**config.mk**
```make
export PLATFORM = asap7
export DESIGN_NAME = anubis_stream_ctrl
export DESIGN_NICKNAME = d
export VERILOG_FILES = /design/src/rtl/anubis_pkg.sv /design/src/rtl/anubis_word_pack.sv /design/src/rtl/anubis_stream_ctrl.sv
export SDC_FILE = /design/constraint.sdc
export NUM_CORES = 1
export LEC_CHECK = 0
export BUFFER_PORTS_ARGS = -buffer_cell BUFx2_ASAP7_75t_R
export CAP_MARGIN = 20
export CORE_MARGIN = 1
export CORE_UTILIZATION = 30
export CORNER = TC
export DETAILED_ROUTE_END_ITERATION = 6
export GPL_TIMING_DRIVEN = 0
export HOLD_SLACK_MARGIN = 2.0
export SLEW_MARGIN = 20
export SYNTH_ARGS = -nofsm -noshare
export SYNTH_HDL_FRONTEND = slang
export SYNTH_SLANG_ARGS = --single-unit
```
**constraint.sdc**
```tcl
# times in ps, capacitances in fF
create_clock -name clk -period 369 [get_ports clk]
set_input_delay 18.45 -clock clk [delete_from_list [all_inputs] [get_ports clk]]
set_output_delay 18.45 -clock clk [all_outputs]
set_load 0.5 [all_outputs]
```
**src/rtl/anubis_pkg.sv**
```systemverilog
// rtl/anubis_pkg.sv - shared state encoding, command fields and word helper for the Anubis stream controller
package anubis_pkg;

    typedef enum logic [2:0] {
        ST_IDLE      = 3'd0,
        ST_LOAD_KEY  = 3'd1,
        ST_LOAD_DATA = 3'd2,
        ST_CORE_RST  = 3'd3,
        ST_CORE_RUN  = 3'd4,
        ST_SETTLE    = 3'd5,
        ST_SEND      = 3'd6
    } state_e;

    localparam int CMD_ENC_BIT     = 0;
    localparam int CMD_KEY_BIT     = 1;
    localparam int WORDS_PER_BLOCK = 4;
    localparam int WORD_W          = 32;
    localparam int BLOCK_W         = WORD_W * WORDS_PER_BLOCK;

    // Big-endian word select: index 0 is bits [127:96].
    function automatic logic [WORD_W-1:0] block_word(input logic [BLOCK_W-1:0] blk,
                                                     input logic [1:0]         idx);
        logic [WORD_W-1:0] w;
        case (idx)
            2'd0:    w = blk[127:96];
            2'd1:    w = blk[95:64];
            2'd2:    w = blk[63:32];
            default: w = blk[31:0];
        endcase
        return w;
    endfunction

endpackage

```
**src/rtl/anubis_word_pack.sv**
```systemverilog
// rtl/anubis_word_pack.sv - 32->128 shift-in register with 2-bit word count and block-full pulse
import anubis_pkg::*;

module anubis_word_pack (
    input  logic                clk,
    input  logic                reset,
    input  logic                word_valid_i,
    input  logic [WORD_W-1:0]   word_i,
    output logic [BLOCK_W-1:0]  block_o,
    output logic                full_o
);

    logic [BLOCK_W-1:0] block_q;
    logic [1:0]         cnt_q;

    // Shifting left puts the first word of a block in the top lane.
    always_ff @(posedge clk) begin
        if (reset) begin
            block_q <= '0;
            cnt_q   <= 2'd0;
        end else if (word_valid_i) begin
            block_q <= {block_q[BLOCK_W-WORD_W-1:0], word_i};
            cnt_q   <= cnt_q + 2'd1;
        end
    end

    assign block_o = block_q;
    assign full_o  = word_valid_i && (cnt_q == 2'd3);

endmodule

```
**src/rtl/anubis_stream_ctrl.sv**
```systemverilog
// rtl/anubis_stream_ctrl.sv - word-stream front/back end for the Anubis core; ANUBIS_WATCHDOG_EN adds a CORE_RUN timeout
import anubis_pkg::*;

module anubis_stream_ctrl #(
    parameter int RST_CYCLES     = 2,
    parameter int TIMEOUT_CYCLES = 1024
) (
    input  logic                clk,
    input  logic                reset,
    input  logic [31:0]         s_data,
    input  logic                s_valid,
    output logic                s_ready,
    output logic [31:0]         m_data,
    output logic                m_valid,
    input  logic                m_ready,
    output logic                m_last,
    output logic                busy,
    output logic                error,
    output logic                core_reset,
    output logic                core_encrypt,
    output logic [127:0]        core_plain_text,
    output logic [127:0]        core_key,
    input  logic [127:0]        core_cipher_text,
    input  logic                core_end_flag
);

    localparam int RST_CNT_W = (RST_CYCLES > 1) ? $clog2(RST_CYCLES) : 1;
    localparam logic [RST_CNT_W-1:0] RST_LAST = RST_CNT_W'(RST_CYCLES - 1);

    state_e                 state_q, state_d;
    logic                   enc_q, enc_d;
    logic [RST_CNT_W-1:0]   rst_cnt_q, rst_cnt_d;
    logic                   stale_q, stale_d;
    logic [1:0]             idx_q, idx_d;
    logic [127:0]           cipher_q, cipher_d;

    logic                   s_fire;
    logic                   key_full, data_full;
    logic                   end_hit;
    logic                   timeout;
    logic [127:0]           key_blk, data_blk;

    assign s_ready = !reset && ((state_q == ST_IDLE) || (state_q == ST_LOAD_KEY) ||
                                (state_q == ST_LOAD_DATA));
    assign s_fire  = s_valid && s_ready;

    anubis_word_pack u_key_pack (
        .clk          (clk),
        .reset        (reset),
        .word_valid_i (s_fire && (state_q == ST_LOAD_KEY)),
        .word_i       (s_data),
        .block_o      (key_blk),
        .full_o       (key_full)
    );

    anubis_word_pack u_data_pack (
        .clk          (clk),
        .reset        (reset),
        .word_valid_i (s_fire && (state_q == ST_LOAD_DATA)),
        .word_i       (s_data),
        .block_o      (data_blk),
        .full_o       (data_full)
    );

    // The first CORE_RUN cycle may still show end_flag from the previous block.
    assign end_hit = !stale_q && core_end_flag;

`ifdef ANUBIS_WATCHDOG_EN
    logic [31:0] wd_cnt_q;
    logic        error_q;

    assign timeout = (state_q == ST_CORE_RUN) && !end_hit &&
                     (wd_cnt_q == 32'(TIMEOUT_CYCLES - 1));

    always_ff @(posedge clk) begin
        if (reset) begin
            wd_cnt_q <= 32'd0;
            error_q  <= 1'b0;
        end else if (state_q == ST_CORE_RUN) begin
            wd_cnt_q <= timeout ? 32'd0 : wd_cnt_q + 32'd1;
            if (timeout) begin
                error_q <= 1'b1;
            end
        end else begin
            wd_cnt_q <= 32'd0;
        end
    end

    assign error = error_q;
`else
    assign timeout = 1'b0;
    assign error   = 1'b0;
`endif

    always_ff @(posedge clk) begin
        if (reset) begin
            state_q   <= ST_IDLE;
            enc_q     <= 1'b1;
            rst_cnt_q <= '0;
            stale_q   <= 1'b0;
            idx_q     <= 2'd0;
            cipher_q  <= '0;
        end else begin
            state_q   <= state_d;
            enc_q     <= enc_d;
            rst_cnt_q <= rst_cnt_d;
            stale_q   <= stale_d;
            idx_q     <= idx_d;
            cipher_q  <= cipher_d;
        end
    end

    always_comb begin
        state_d   = state_q;
        enc_d     = enc_q;
        rst_cnt_d = rst_cnt_q;
        stale_d   = stale_q;
        idx_d     = idx_q;
        cipher_d  = cipher_q;
        case (state_q)
            ST_IDLE: begin
                if (s_fire) begin
                    enc_d   = s_data[CMD_ENC_BIT];
                    state_d = s_data[CMD_KEY_BIT] ? ST_LOAD_KEY : ST_LOAD_DATA;
                end
            end
            ST_LOAD_KEY: begin
                if (key_full) begin
                    state_d = ST_LOAD_DATA;
                end
            end
            ST_LOAD_DATA: begin
                if (data_full) begin
                    state_d   = ST_CORE_RST;
                    rst_cnt_d = '0;
                end
            end
            ST_CORE_RST: begin
                if (rst_cnt_q == RST_LAST) begin
                    state_d = ST_CORE_RUN;
                    stale_d = 1'b1;
                end else begin
                    rst_cnt_d = rst_cnt_q + 1'b1;
                end
            end
            ST_CORE_RUN: begin
                stale_d = 1'b0;
                if (end_hit) begin
                    state_d = ST_SETTLE;
                end else if (timeout) begin
                    state_d = ST_IDLE;
                end
            end
            ST_SETTLE: begin
                cipher_d = core_cipher_text;
                idx_d    = 2'd0;
                state_d  = ST_SEND;
            end
            ST_SEND: begin
                if (m_ready) begin
                    idx_d = idx_q + 2'd1;
                    if (idx_q == 2'd3) begin
                        state_d = ST_IDLE;
                    end
                end
            end
            default: state_d = ST_IDLE;
        endcase
    end

    assign m_valid         = (state_q == ST_SEND);
    assign m_last          = m_valid && (idx_q == 2'd3);
    assign m_data          = block_word(cipher_q, idx_q);
    assign busy            = (state_q != ST_IDLE);
    // The core is only released while it is computing or being sampled.
    assign core_reset      = !((state_q == ST_CORE_RUN) || (state_q == ST_SETTLE));
    assign core_encrypt    = enc_q;
    assign core_key        = key_blk;
    assign core_plain_text = data_blk;

endmodule

```
==> run summary, run 1 <==
run status = finished, final reports clean
share of layout cells above drive strength 1 = 0.645
Tmin final = 355 ps
die height = 30.5 µm
CP max FO = 10
top post-synthesis cells by area = DFFHQNx1, OA211x2, NAND2x1
Worst Max-Slew Pin Slew = 70.4 ps
overall routing resource usage = 0.0984
vias in the first global route = 19.9k
IO Count = 460
Peak supply drop = 4170 µV
Synth area leader = DFFHQNx1
Synth async-reset ratio = 0
post-synthesis sequential area ratio = 0.473
Clock Pin Slew Worst Setup and Hold Paths = 19 ps
CTS buffer count = 25
Initial Utilization = 0.303
Main synth FF type = DFFHQNx1
Synth warnings = 1
relative slew slack = 0.780
GRT overflow = 0
Core Util, Final = 0.418
clock sinks = 396
Root Buffer = BUFx8
Port Buffers = 458
core area = 807 µm²
Longest Clk Path Bufs = 3
routability cong. = 0.586
Final WS setup = 14.2 ps
MaxCap Viol Count = 0
Post CTS Setup Buffer Count = 0
Detailed Routing Iterations Pass 1 = 4
# H-tree levels = 1
# diodes = 0
synthesized area = 244 µm²
required time of the worst setup path = 351 ps
Final period util = 0.962
area share of the largest cell type after synthesis = 0.473
PwrDens = 9470 nW/µm²
WP data arrival = 336 ps
cell area after placement = 285 µm²
FF+latch count, synth = 396
distinct cell type count after synthesis = 28
Clock Skews = 12.3 ps
largest net degree at the start of global routing = 24
startpoint types = flip-flop
CP Capture Type = primary output
final net count = 3052
total power = 0.00319 W
fin area = 337 µm²
Fmax = 2.82 GHz
RSZ-0062 raised after global routing = false
synth-to-layout area growth = 37.9%
LEAKAGE = 380 nW
CTS tree = done
Cell Rows = 105
critical path type = flip-flop to primary output
DR iter-0 viols = 420
syn nets = 2013
average vias per placed instance = 6.72
endpoints failing setup = 0
Synth Instances = 1848
Fin. Hold Viols = 0
width of the die = 30.5 µm
Routed Antenna Nets = 0
HP Class = input port to flip-flop
HPWL Detailed = 6080 µm
synthesized area per cell = 0.132 µm²
DRC viols = 0
TNS Setup = 0 ps
max-slew violations = 0
first-pass GRT wire length = 11500 µm
Total Wirelength = 7980 µm
latest clock arrival within the worst-skew pair = 101 ps
total die area = 932 µm²
DR vias = 21.3k
Avg WL per Cell = 2.52 µm
Place WS = 50.8 ps
==> critical path, cell delays in order, from the launching register on <==
cell and delay (ps):
DFFHQNx1 51, BUFx2 34, INVx2 23, BUFx2 34, OA211x2 43, AO21x1 25
BUFx2 20
==> registers in the layout (all words and copies together), names as in the netlist <==
signal / flops
cipher_q: 128
core_encrypt: 1
idx_q: 2
rst_cnt_q: 1
stale_q: 1
state_q: 3
u_data_pack.block_o: 128
u_data_pack.cnt_q: 2
u_key_pack.block_o: 128
u_key_pack.cnt_q: 2
==> Yosys cell counts, types with 6 or more instances <==
cell type  number
AND3x1          7
AO21x1         43
BUFx12f         7
BUFx2         107
BUFx3          24
BUFx6f         16
DFFHQNx1      396
INVx1         296
NAND2x1       228
NOR2x1          6
OA211x2       419
OAI21x1        37
OR2x2         226
==> power breakdown <==
part / leakage, nW / switching, W / internal [W]
logic: 277 / 0.000289 / 0.000348
registers: 86.9 / 0.0000499 / 0.00146
clock network: 15.9 / 0.000499 / 0.000545
total: 380 / 0.000838 / 0.00235
==> what timing repair did <==
item	in CTS	in global routing
endpoints found under the setup margin	15	27
hold buffers	524	30
pin swaps	0	0
resized for setup	3	4
hold endpoints to repair	202	30
==> logic make-up after synthesis <==
family / synth area share
buffers and inverters: 0.111
AOI/OAI and AO/OA: 0.238
and+or+nand+nor: 0.177
other: 0.000179
DFF: 0.473
xor gates and xnor gates: 0.00131
==> layer usage <==
metal,track usage,routed length (µm),part of all wire
M2,0.210,2820,0.35
M3,0.205,3860,0.48
M4,0.0477,1090,0.14
M5,0.0145,213,0.027
M6,0,0,0
M7,0,0,0
==> metrics by stage <==
| stage | hold WS (ps) | std cells |
|---|---|---|
| 2_1_floorplan | 37.9 | 1848 |
| 3_3_place_gp | 54.6 | 2569 |
| 3_5_place_dp | 54.5 | 2569 |
| 4_1_cts | 0.350 | 3138 |
| 5_1_grt | 2.21 | 3168 |
| 6_report | 5.41 | 3168 |
==> cells in the final DEF (no fill, tap or decap), types with 6 or more instances in the layout <==
cell | Yosys | layout
AND3x1 | 7 | 7
INVx1 | 296 | 295
BUFx12f | 7 | 7
AO21x1 | 43 | 43
OR2x2 | 226 | 226
BUFx4f | 0 | 7
BUFx6f | 16 | 16
NAND2x1 | 228 | 228
BUFx2 | 107 | 1117
NOR2x1 | 6 | 6
DFFHQNx1 | 396 | 396
BUFx16f | 0 | 22
OAI21x1 | 37 | 37
BUFx3 | 24 | 28
OA211x2 | 419 | 419
==> worst paths after layout <==
| path | startpoint | to | slack [ps] | depth (start not counted) |
|---|---|---|---|---|
| worst max register to register | state_q[0] | cipher_q[107] | 36 | 8 |
| worst max-delay path | idx_q[1] | m_data[15] | 14 | 6 |
| worst min register to register | rst_cnt_q | rst_cnt_q | 59 | 1 |
| worst min-delay path | core_cipher_text[75] | cipher_q[75] | 5 | 5 |
==> layout make-up <==
class                   count  area (µm²)
flip-flops and latches    396         115
clock buffers              37        9.35
well taps                 263        7.67
repair buffers           1012        73.8
fillers                  3838         470
clock inverters             8        1.78
tie cells                   1      0.0437
plain buffers             154        14.2
inverters                 298        13.1
multi-input cells         999         102
Power figures use the tool's default switching activity.
==> run 2, diff against run 1 <==
ABC_AREA = 1   (was unset)
==> run 2 against run 1 <==
Against the previous run: worst hold slack better by 2.1 ps; clock power hardly changed; synthesized area hardly changed; register-to-register slack better by 9 ps; final area is 2.4% higher; sequential share of layout area is 0.78 points lower; critical path type unchanged; largest power group unchanged.
==> run summary, run 2 <==
Fin. Hold Viols = 0 (unchanged)
Worst path max stage delay = 67 ps (+16 ps)
most frequent cells in the layout = BUFx2, OA21x2, INVx1
DRC viols = 0 (unchanged)
startpoint types = flip-flop
run status = finished, final reports clean
critical path type = flip-flop to primary output
CTS tree = done
Cell Rows = 105 (unchanged)
max-slew violations = 0 (unchanged)
Longest Clk Path Bufs = 3 (unchanged)
die height = 30.5 µm (about the same)
syn nets = 2044 (+1.5%)
largest net degree at the start of global routing = 24 (unchanged)
Synth Instances = 1879 (+1.7%)
relative slew slack = 0.760 (-0.0203)
average vias per placed instance = 6.76 (+0.64%)
MaxCap Viol Count = 0 (unchanged)
Synth warnings = 1 (unchanged)
Clock Pin Slew Worst Setup and Hold Paths = 19 ps (about the same)
first-pass GRT wire length = 11500 µm (+0.40%)
LEAKAGE = 386 nW (+1.8%)
HP Class = input port to flip-flop
Min Hold Slack = 7.47 ps (+2.06 ps)
Filler cells = 3955 (+3.0%)
most common library cells after synthesis = OA21x2, INVx1, DFFHQNx1
Peak supply drop = 4360 µV (+4.6%)
share of layout cells above drive strength 1 = 0.655 (+0.00976)
latest clock arrival within the worst-skew pair = 100 ps (about the same)
FF+latch count, synth = 396 (unchanged)
slowest cell on the critical path = DFFHQNx1
Fmax = 2.73 GHz (-3.1%)
# H-tree levels = 1 (unchanged)
Tmin final = 366 ps (+11.2 ps)
Avg WL per Cell = 2.50 µm (-0.78%)
routability cong. = 0.586 (about the same)
Synth area leader = DFFHQNx1
Main synth FF type = DFFHQNx1
Detailed Routing Iterations Pass 1 = 6 (+2)
Synth async-reset ratio = 0 (unchanged)
# diodes = 0 (unchanged)
Initial Utilization = 0.303 (about the same)
area share of the largest cell type after synthesis = 0.473 (about the same)
CP max FO = 10 (unchanged)
core area = 807 µm² (unchanged)
vias in the first global route = 20.2k (+1.6%)
synthesized area = 244 µm² (about the same)
width of the die = 30.5 µm (about the same)
total die area = 932 µm² (about the same)
Routed Antenna Nets = 0 (unchanged)
top-count cell post-synth = OA21x2
RSZ-0062 raised after global routing = true
GRT overflow = 0 (unchanged)
CTS buffer count = 24 (-4.0%)
post-synthesis sequential area ratio = 0.473 (about the same)
crit-path cells = NOR2x1, BUFx2, AO22x1, AO221x1, BUFx2
Worst Max-Slew Pin Slew = 76.8 ps (+6.48 ps)
Clock Skews = 11.3 ps (-0.997 ps)
DR iter-0 viols = 322 (-23%)
WP data arrival = 348 ps (+11 ps)
overall routing resource usage = 0.0992 (+0.000767)
required time of the worst setup path = 351 ps (about the same)
CP Capture Type = primary output
synth-to-layout area growth = 41.2%
TNS Setup = 0 ps (unchanged)
CP dominant cell by count = BUFx2
Final period util = 0.992 (+0.0304)
Port Buffers = 457 (-0.22%)
clock sinks = 396 (unchanged)
PwrDens = 9740 nW/µm² (+2.9%)
DR vias = 22.4k (+5.2%)
distinct cell type count after synthesis = 33 (+18%)
HPWL Detailed = 6040 µm (-0.77%)
synthesized area per cell = 0.130 µm² (-1.7%)
IO Count = 460 (unchanged)
endpoints failing setup = 0 (unchanged)
final net count = 3197 (+4.8%)
Root Buffer = BUFx8
commonest non-fill, non-tap cell in the layout = BUFx2
top post-synthesis cells by area = DFFHQNx1, OA21x2, INVx1
Total Wirelength = 8270 µm (+3.7%)
[run 2: routing by layer]
| metal | vias up | global-route usage | routed length [µm] |
|---|---|---|---|
| M1 | 8377 | - | - |
| M2 | 12000 | 0.230 | 3210 |
| M3 | 1583 | 0.198 | 3850 |
| M4 | 447 | 0.0212 | 753 |
| M5 | 2 | 0.0334 | 453 |
| M6 | 0 | 0 | 0 |
| M7 | - | 0 | 0 |
[run 2: per-stage QoR]
stage / utilization / instance area, µm² / instances / power, W / worst slack, ps
floorplan: - / 244 / 1879 / 0.00204 / 100
global placement: 0.353 / 285 / 2599 / 0.00227 / 53.0
detailed placement: 0.353 / 285 / 2599 / 0.00227 / 51.6
global route: 0.427 / 345 / 3311 / 0.00345 / -6.94
finish: 0.427 / 345 / 3311 / 0.00336 / 2.99
CTS: 0.415 / 335 / 3172 / 0.00335 / 2.56
[run 2: layout make-up]
| class | instances | area [µm²] | area share |
|---|---|---|---|
| plain buffers | 144 | 12.8 | 0.0372 |
| clock buffers | 38 | 9.46 | 0.0274 |
| clock inverters | 4 | 1.12 | 0.00326 |
| inverters | 407 | 17.9 | 0.0520 |
| multi-input cells | 931 | 98.1 | 0.285 |
| flip-flops and latches | 396 | 115 | 0.335 |
| well taps | 263 | 7.67 | 0.0222 |
| tie cells | 1 | 0.0437 | 0.000127 |
| repair buffers | 1127 | 82.2 | 0.238 |
[run 2: where the power goes]
group | total, W | internal [W] | leakage (nW) | switching [W]
Clock | 0.00102 | 0.000542 | 15.4 | 0.000477
Combinational | 0.000827 | 0.000438 | 284 | 0.000389
Sequential | 0.00151 | 0.00147 | 86.9 | 0.0000492
[run 2: critical path: cells and delay by family, from the launching register on]
family                 cells  cell delay, ps
AO/OA/AOI/OAI              2              68
AND/OR/NAND/NOR            1              44
flip-flops                 1              67
buffers and inverters      2              71
[run 2: cell families after synthesis]
logic type	count (synthesis)	synth area share
other cells	1	0.000179
simple gates	183	0.0711
compound gates	748	0.330
buf+inv	551	0.126
flops	396	0.473
[run 2: final timing paths]
path / start / end / slack [ps] / cells after the start
worst max-delay path: idx_q[0] / m_data[27] / 3 / 5
worst min-delay path: s_data[3] / u_key_pack.block_o[3] / 7 / 5
worst max register to register: state_q[2] / u_data_pack.block_o[28] / 45 / 10
worst min register to register: u_key_pack.cnt_q[1] / u_key_pack.cnt_q[1] / 55 / 1
[run 2: timing repair]
| item | CTS | global route |
|---|---|---|
| gates resized for setup | 7 | 1 |
| endpoints found under the setup margin | 25 | 22 |
| setup buffers | 2 | 1 |
| hold buffers | 529 | 138 |
| hold endpoints to repair | 200 | 140 |
==> run 3, diff against run 2 <==
BUFFER_PORTS_ARGS = -buffer_cell BUFx4_ASAP7_75t_R   (was -buffer_cell BUFx2_ASAP7_75t_R)
CORE_MARGIN = 0.75   (was 1)
==> run 3 against run 2 <==
Against the previous run: count of clock-buffer cells in the layout fell by 3; setup slack better by 3.8 ps; routed wire length down 2.3%; sequential power is essentially flat; fmax grew 1.1%.
==> run summary, run 3 (synthesis results as in run 2) <==
HPWL Detailed = 5990 µm (-0.77%)
Worst Max-Slew Pin Slew = 66.2 ps (-10.7 ps)
Cell Rows = 105 (unchanged)
die height = 30.0 µm (-1.6%)
clock sinks = 396 (unchanged)
width of the die = 30.0 µm (-1.6%)
TNS Setup = 0 ps (unchanged)
CP Capture Type = primary output
Clock Pin Slew Worst Setup and Hold Paths = 17 ps (-2 ps)
latest clock arrival within the worst-skew pair = 100 ps (about the same)
core area = 808 µm² (+0.19%)
DRC viols = 0 (unchanged)
IO Count = 460 (unchanged)
fin area = 356 µm² (+3.2%)
reg-to-reg slack, setup = 43 ps (-2 ps)
startpoint types = flip-flop
Clock Skews = 14.1 ps (+2.80 ps)
relative slew slack = 0.793 (+0.0334)
CP max FO = 10 (unchanged)
overall routing resource usage = 0.102 (+0.00257)
Port Buffers = 457 (unchanged)
CTS buffer count = 24 (unchanged)
Fin. Hold Viols = 0 (unchanged)
max-slew violations = 0 (unchanged)
Min Hold Slack = 4.76 ps (-2.71 ps)
DR vias = 22.1k (-1.3%)
area occupied by multi-input gates = 98.3 µm² (+0.13%)
final net count = 3152 (-1.4%)
routability cong. = 0.596 (+1.6%)
commonest non-fill, non-tap cell in the layout = BUFx2
average vias per placed instance = 6.77 (about the same)
run status = finished, final reports clean
HP Class = input port to flip-flop
Filler cells = 3872 (-2.1%)
slowest cell on the critical path = DFFHQNx1
# diodes = 0 (unchanged)
GRT overflow = 0 (unchanged)
wire length on M3 = 3740 µm (-2.9%)
Worst path max stage delay = 67 ps (about the same)
PwrDens = 9730 nW/µm² (-0.12%)
Peak supply drop = 5700 µV (+31%)
MaxCap Viol Count = 0 (unchanged)
vias in the first global route = 20.3k (+0.43%)
M4 routed WL = 745 µm (-1.1%)
Fmax = 2.76 GHz (+1.1%)
synth-to-layout area growth = 45.8%
crit-path cells = BUFx3, NOR2x2, BUFx4f, AO22x1, AO221x1, BUFx4
RSZ-0062 raised after global routing = true
CTS tree = done
# H-tree levels = 1 (unchanged)
DR iter-0 viols = 384 (+19%)
cell area after placement = 298 µm² (+4.7%)
Tmin final = 362 ps (-3.82 ps)
Avg WL per Cell = 2.47 µm (-0.96%)
largest net degree at the start of global routing = 24 (unchanged)
WP data arrival = 344 ps (-4 ps)
LEAKAGE = 422 nW (+9.3%)
Longest Clk Path Bufs = 3 (unchanged)
share of layout cells above drive strength 1 = 0.650 (-0.00496)
Routed Antenna Nets = 0 (unchanged)
DRT M2 WL = 3140 µm (-2.4%)
endpoints failing setup = 0 (unchanged)
required time of the worst setup path = 351 ps (about the same)
total die area = 902 µm² (-3.2%)
Final period util = 0.982 (-0.0104)
Total Wirelength = 8080 µm (-2.3%)
most frequent cells in the layout = BUFx2, OA21x2, BUFx4
first-pass GRT wire length = 11500 µm (-0.74%)
total power = 0.00346 W (+3.1%)
Detailed Routing Iterations Pass 1 = 6 (unchanged)
Reg area = 115 µm² (about the same)
critical path type = flip-flop to primary output
Initial Utilization = 0.302 (-0.000573)
Root Buffer = BUFx8
[run 3: cell count changes in the layout (fill, tap and decap cells not counted), moves of 2 or more]
cell,previous run,this run
BUFx3,21,32
BUFx6f,3,5
BUFx2,1238,720
BUFx10,8,1
BUFx24,0,4
BUFx4f,6,9
BUFx4,0,457
[run 3: worst max-delay path: cells and delay by family (launching register included)]
family	cells	cell delay, ps
AND/OR/NAND/NOR	1	24
AO/OA/AOI/OAI	2	62
flip-flops	1	67
buffers and inverters	3	90
[run 3: path summary, 6_finish.rpt]
kind | endpoint | cells past startpoint | startpoint
worst max-delay path | m_data[27] | 6 | idx_q[1]
worst min-delay path | u_key_pack.block_o[29] | 4 | s_data[29]
worst min register to register | u_data_pack.cnt_q[1] | 1 | u_data_pack.cnt_q[1]
worst max register to register | u_data_pack.block_o[28] | 10 | state_q[1]
[run 3: cell type report]
cell class,count,share of cell area
clock buffers,35,0.0277
tie cells,1,0.000123
multi-input cells,931,0.276
plain buffers,144,0.0366
inverters,407,0.0503
flip-flops and latches,396,0.324
repair buffers,1082,0.260
well taps,263,0.0215
clock inverters,6,0.00373
[run 3: stage by stage]
step / worst slack, ps / cells / util
floorplan: 100 / 1879 / -
global placement: 43.4 / 2599 / 0.369
detailed placement: 44.4 / 2599 / 0.369
CTS: -7.04 / 3178 / 0.432
global route: -2.89 / 3265 / 0.440
finish: 6.81 / 3265 / 0.440
[run 3: power breakdown]
group          internal (W)  switching [W]
clock network      0.000578       0.000483
logic              0.000506       0.000382
registers           0.00146      0.0000493
[run 3: routing by layer]
metal	share of wire	global-route usage	up-vias
M1	-	-	8287
M2	0.39	0.237	11800
M3	0.46	0.203	1545
M4	0.092	0.0235	410
M5	0.055	0.0332	5
M6	0.00037	0	2
M7	0.00012	0	-
[run 3: what timing repair did]
item	CTS	global route
hold buffers	530	86
gates resized for setup	10	10
setup buffers	8	1
gates cloned	0	0
endpoints found under the hold margin	200	86
endpoints found under the setup margin	33	28
